===== src/rtl/lamp_press_arbiter.sv =====
`default_nettype none
// ============================================================================
// Module   : lamp_press_arbiter
// Purpose  : Round-robin sharing of the single lamp push-button among N_REQ
//            requesters. For each granted requester the block drives one
//            clean press/release pulse on btn, then checks that the lamp
//            output toggled and acknowledges the requester with done.
// Revision : 1.0 - initial release
// ----------------------------------------------------------------------------
// Ports
//   clk      in   1      rising-edge clock
//   reset    in   1      asynchronous active-high reset
//   req      in   N_REQ  level requests, bit i = requester i wants a toggle
//   lamp_l   in   1      lamp output L fed back for the toggle check
//   btn      out  1      registered button drive to the lamp
//   grant    out  N_REQ  one-hot requester being served, 0 when idle
//   done     out  N_REQ  one-cycle pulse on the served bit at end of service
//   busy     out  1      high whenever the FSM is not idle
//   err      out  1      sticky flag: a service finished without an L toggle
//   clr_err  in   1      synchronous clear of err (a new failure wins)
// ============================================================================
module lamp_press_arbiter #(
  parameter int N_REQ          = 4,
  parameter int PRESS_CYCLES   = 2,
  parameter int RELEASE_CYCLES = 2
) (
  input  logic             clk,
  input  logic             reset,
  input  logic [N_REQ-1:0] req,
  input  logic             lamp_l,
  input  logic             clr_err,
  output logic             btn,
  output logic [N_REQ-1:0] grant,
  output logic [N_REQ-1:0] done,
  output logic             busy,
  output logic             err
);

  // --------------------------------------------------------------------------
  // Sizing
  // --------------------------------------------------------------------------
  localparam int MAX_CYC = (PRESS_CYCLES > RELEASE_CYCLES) ? PRESS_CYCLES
                                                          : RELEASE_CYCLES;
  localparam int CNT_W   = $clog2(MAX_CYC) + 1;
  localparam int RR_W    = $clog2(N_REQ);

  localparam logic [CNT_W-1:0] CNT_ONE      = CNT_W'(1);
  localparam logic [CNT_W-1:0] PRESS_LAST   = CNT_W'(PRESS_CYCLES - 1);
  localparam logic [CNT_W-1:0] RELEASE_LAST = CNT_W'(RELEASE_CYCLES - 1);
  localparam logic [RR_W-1:0]  RR_ONE       = RR_W'(1);
  localparam logic [RR_W-1:0]  RR_LAST      = RR_W'(N_REQ - 1);
  // One extra bit so rr + offset never overflows before the wrap subtract.
  localparam logic [RR_W:0]    N_REQ_EXT    = (RR_W+1)'(N_REQ);

  // --------------------------------------------------------------------------
  // State encoding
  // --------------------------------------------------------------------------
  typedef enum logic [1:0] {
    IDLE    = 2'd0,
    PRESS   = 2'd1,
    RELEASE = 2'd2,
    CHECK   = 2'd3
  } state_t;

  state_t           state, state_n;
  logic [CNT_W-1:0] cnt, cnt_n;
  logic [RR_W-1:0]  rr, rr_n;
  logic             l_before, l_before_n;
  logic             btn_n;
  logic [N_REQ-1:0] grant_n;
  logic [N_REQ-1:0] done_n;
  logic             busy_n;
  logic             err_n;

  // --------------------------------------------------------------------------
  // Round-robin winner search
  // Scans offsets from the highest down to zero so that the smallest offset
  // from the rr pointer (i.e. the first set bit at or after rr, with wrap)
  // is the last one written and therefore wins.
  // --------------------------------------------------------------------------
  logic [RR_W:0]   search_idx;
  logic [RR_W-1:0] winner;
  logic            any_req;

  always_comb begin
    search_idx = '0;
    winner     = '0;
    any_req    = |req;
    for (int i = N_REQ - 1; i >= 0; i--) begin
      search_idx = {1'b0, rr} + (RR_W+1)'(i);
      if (search_idx >= N_REQ_EXT) begin
        search_idx = search_idx - N_REQ_EXT;
      end
      if (req[search_idx[RR_W-1:0]]) begin
        winner = search_idx[RR_W-1:0];
      end
    end
  end

  // --------------------------------------------------------------------------
  // State and output registers. Every output is registered, so an async
  // reset drops btn/grant/busy immediately and suppresses any pending done.
  // --------------------------------------------------------------------------
  always_ff @(posedge clk or posedge reset) begin
    if (reset) begin
      state    <= IDLE;
      cnt      <= '0;
      rr       <= '0;
      l_before <= 1'b0;
      btn      <= 1'b0;
      grant    <= '0;
      done     <= '0;
      busy     <= 1'b0;
      err      <= 1'b0;
    end else begin
      state    <= state_n;
      cnt      <= cnt_n;
      rr       <= rr_n;
      l_before <= l_before_n;
      btn      <= btn_n;
      grant    <= grant_n;
      done     <= done_n;
      busy     <= busy_n;
      err      <= err_n;
    end
  end

  // --------------------------------------------------------------------------
  // Next-state and next-output logic
  // --------------------------------------------------------------------------
  always_comb begin
    state_n    = state;
    cnt_n      = cnt;
    rr_n       = rr;
    l_before_n = l_before;
    btn_n      = btn;
    grant_n    = grant;
    done_n     = '0;
    // A failure detected in CHECK below overrides this clear.
    err_n      = err & ~clr_err;

    case (state)
      IDLE: begin
        btn_n   = 1'b0;
        grant_n = '0;
        if (any_req) begin
          grant_n         = '0;
          grant_n[winner] = 1'b1;
          l_before_n      = lamp_l;
          btn_n           = 1'b1;
          cnt_n           = '0;
          rr_n            = (winner == RR_LAST) ? '0 : winner + RR_ONE;
          state_n         = PRESS;
        end
      end

      PRESS: begin
        btn_n = 1'b1;
        if (cnt == PRESS_LAST) begin
          btn_n   = 1'b0;
          cnt_n   = '0;
          state_n = RELEASE;
        end else begin
          cnt_n = cnt + CNT_ONE;
        end
      end

      RELEASE: begin
        btn_n = 1'b0;
        if (cnt == RELEASE_LAST) begin
          done_n  = grant;
          state_n = CHECK;
        end else begin
          cnt_n = cnt + CNT_ONE;
        end
      end

      CHECK: begin
        // L has settled by now; an unchanged L means the press was lost.
        btn_n = 1'b0;
        if (lamp_l == l_before) begin
          err_n = 1'b1;
        end
        grant_n = '0;
        state_n = IDLE;
      end

      default: begin
        btn_n   = 1'b0;
        grant_n = '0;
        state_n = IDLE;
      end
    endcase

    busy_n = (state_n != IDLE);
  end

endmodule
`default_nettype wire


===== config.mk =====
export PLATFORM = ihp-sg13g2
export DESIGN_NAME = lamp_press_arbiter
export DESIGN_NICKNAME = d
export VERILOG_FILES = /design/src/rtl/lamp_press_arbiter.sv
export SDC_FILE = /design/constraint.sdc
export NUM_CORES = 1
export LEC_CHECK = 0
export BUFFER_PORTS_ARGS = -buffer_cell sg13g2_buf_4
export CORE_MARGIN = 24
export CORE_UTILIZATION = 35
export CTS_BUF_LIST = sg13g2_buf_8 sg13g2_buf_16
export DETAILED_ROUTE_END_ITERATION = 8
export PLACE_DENSITY_LB_ADDON = 0.25
export SLEW_MARGIN = 20
export SYNTH_ARGS = -nofsm -noshare
export SYNTH_HDL_FRONTEND = slang
export SYNTH_SLANG_ARGS = --single-unit

===== constraint.sdc =====
create_clock -name clk -period 1.7 [get_ports clk]
set_input_delay 0 -clock clk [delete_from_list [all_inputs] [get_ports clk]]
set_output_delay 0 -clock clk [all_outputs]
set_load 0.02 [all_outputs]

==> results.tsv <==
stage	metric	value	unit
outcome	status	complete, no violations	
drt	totalWireLength	2559	um
place	place_congestion	0.4894	
pwr	netSwitchingPower	0.3971	mW
synth	synth_flop_cell	dfrbpq_1	
final_layout	final_cells	108	
timing	drv_slew	0	
pwr	p_leak	137.4	nW
pwr	p_seq_frac	0.519	
final_layout	num-fill-cells	232	
timing	drv_fanout	0	
synth	synthCells	80	
place	io_buffers	18	
worst_setup_path	cp_slowest_cell	dfrbpq_1	
final_layout	fin_nets	116	
global_routing	grt_pass1_wl	4075	um
worst_setup_path	crit_path_end_kind	flip-flop	
worst_setup_path	max_stage_delay	0.19	ns
global_routing	antenna_found_initial	0	
place	dp.cells	101	
floorplanning	dieArea	12690	um2
worst_setup_path	startpoint_type	flip-flop	
floorplanning	die_h	112.6	um
synth	yosys.area.top_type	dfrbpq_1	
global_routing	grt_max_degree	9	
clocking	cts_root_buffer	buf_8	
final_layout	multi_input_area	547.9	um2
drt	via_per_inst	5.694	
synth	yosysSeqAreaShare	0.6030	
timing	skew	0.001775	ns
timing	setup-tns-final	0	ns
drt	vias	615	
synth	ys_types	21	
floorplanning	coreArea	3890	um2
floorplanning	die_width	112.6	um
worst_setup_path	worstPathCellList	nor2_1, nor2b_2, buf_1, nand2_1, o21ai_1	
timing	layout_min_cycle_time	0.9397	ns
global_routing	grt_pass1_vias	625	
timing	finalCritPeriodShare	0.5528	
synth	syn_nets	88	
clocking	cts_max_level	2	
place	dp_slack	0.7710	ns
synth	synth.cells.most_frequent	dfrbpq_1, nand2b_1, nand2_1, a21oi_1	
worst_hold_path	hold_class	in2reg	
synth	synth_area_leaders	dfrbpq_1, nand2b_1, a21oi_1	
clocking	clkSinkCount	18	
global_routing	grt.overflow.total	0	
floorplanning	fp-row-count	16	
place	dpl_cell_area	1745	um2
synth	ys.warnings.count	1	
clocking	postCtsSetupBuffers	0	
timing	rsz0062_at_grt	false	
timing	max_slew_margin	0.9096	
synth	synth_area	1462	um2
final_layout	n_antenna_cell	0	
global_routing	track_usage	0.03138	
timing	setup_ws	0.7603	ns
floorplanning	initial_utilization	0.3759	
drt	drt_first_pass_iters	4	
synth	yosysMostFrequentCell	dfrbpq_1	
timing	fmax	1.064	GHz
pwr	powerDensity	847.6	nW/um2
drt	drt-wirelength-per-cell	23.69	um
drt	ant_nets	0	
drt	wirelength_metal2	1480	um
pwr	swShare	0.2499	
pwr	ir_worst_vdd	7.255	mV
final_layout	drive_above_1_share	0.2593	
drt	wl_metal4	24	um
drt	metal3_wirelength	1054	um
final_layout	finalInstanceArea	1874	um2
timing	finalHoldViolations	0	
final_layout	area_growth	28.16	%
clocking	numCtsBuffers	5	
run	maxCapViolations	0	
floorplanning	tap_cells	0	
final_layout	seq_area	881.8	um2
clocking	clock_latency	0.14	ns
floorplanning	ios	19	
pwr	comb_power_share	0.270	
pwr	power_frac_clock	0.210	
worst_setup_path	crit_fanout	8	
timing	worst_pin_slew	0.2266	ns
clocking	cts_tree	built	
drt	drcViolationCount	0	
clocking	post_cts_resized	0	
place	dp.final_hpwl	2006	um
pwr	power.internal	1.191	mW
clocking	postCtsHoldBufs	0	
worst_setup_path	crit_type	reg2reg	
synth	ys_ff_latch	18	
synth	synth_top_area_share	0.6030	
timing	whs	0.05631	ns
drt	drt_iter0_drc	31	
worst_setup_path	cp_data_required_time	1.70	ns
clocking	clock_path_buffers	2	
clocking	path_clk_slew	0.03	ns
synth	synth_area_per_cell	18.28	um2
worst_setup_path	arrival	0.94	ns
timing	setup_violations	0	
## state kept, by name, indices dropped and copies added, names as in the netlist
register / flops
btn: 1
err: 1
state: 2
rr: 2
cnt: 2
l_before: 1
grant: 4
busy: 1
done: 4
## per-layer routing
metal   GRT usage  share of wire  vias to the layer above
Metal1          -              -                      337
Metal2    0.08008           0.58                      271
Metal3    0.04909           0.41                        7
Metal4          0         0.0094                        0
Metal5          0              0                        -
## through the flow
| step | power [mW] | utilization |
|---|---|---|
| 2_1_floorplan | 1.100 | - |
| 3_3_place_gp | 1.255 | 0.4487 |
| 3_5_place_dp | 1.258 | 0.4487 |
| 4_1_cts | 1.606 | 0.4818 |
| 5_1_grt | 1.673 | 0.4818 |
| 6_report | 1.589 | 0.4818 |
## worst max-delay path, delay by kind of cell, from the launching register on
kind | cells | cell delay (ns)
DFF | 1 | 0.19
buffers and inverters | 1 | 0.17
AOI/OAI and AO/OA | 1 | 0.10
and+or+nand+nor | 3 | 0.35
## cells in the final DEF (no fill, tap or decap)
cell type / n
a21o_1: 1
a21oi_1: 7
a221oi_1: 1
and2_1: 4
buf_1: 3
buf_4: 18
buf_8: 5
dfrbpq_1: 18
inv_1: 8
mux2_1: 1
nand2_1: 8
nand2b_1: 9
nand3_1: 2
nor2_1: 4
nor2_2: 1
nor2b_1: 2
nor2b_2: 2
nor3_1: 2
nor3_2: 1
nor4_2: 1
o21ai_1: 6
or2_1: 1
or3_1: 1
xnor2_1: 2
## layout make-up
type	count	share of cell area
multi-input cells	56	0.2924
repair buffers	21	0.1510
inverters	6	0.01742
flip-flops and latches	18	0.4705
clock buffers	5	0.06292
clock inverters	2	0.005808
## power groups by stage
stage	registers, mW	clock network, mW	logic (mW)
after CTS	0.825	0.344	0.436
after global placement	0.827	0	0.428
after floorplan	0.852	0	0.248
after global routing	0.838	0.362	0.473
after detailed placement	0.827	0	0.431
final	0.825	0.334	0.429
## kinds of logic after synthesis
group,after synthesis,share of synthesized area
AO/OA/AOI/OAI,15,0.09926
XOR/XNOR,2,0.01985
buffers and inverters,6,0.02233
flip-flops,18,0.6030
multiplexers,1,0.01241
AND/OR/NAND/NOR,38,0.2432
## path summary, 6_finish.rpt
check / cells past startpoint / from / slack [ns] / to
worst max-delay path: 5 / state[1] / 0.76 / grant[1]
worst min-delay path: 3 / clr_err / 0.06 / err
worst max register to register: 5 / state[1] / 0.76 / grant[1]
worst min register to register: 1 / cnt[1] / 0.27 / cnt[1]
max in group asynchronous: 3 / reset / 1.23 / done[0]
min in group asynchronous: 2 / reset / 0.18 / rr[1]
Power figures use the tool's default switching activity.
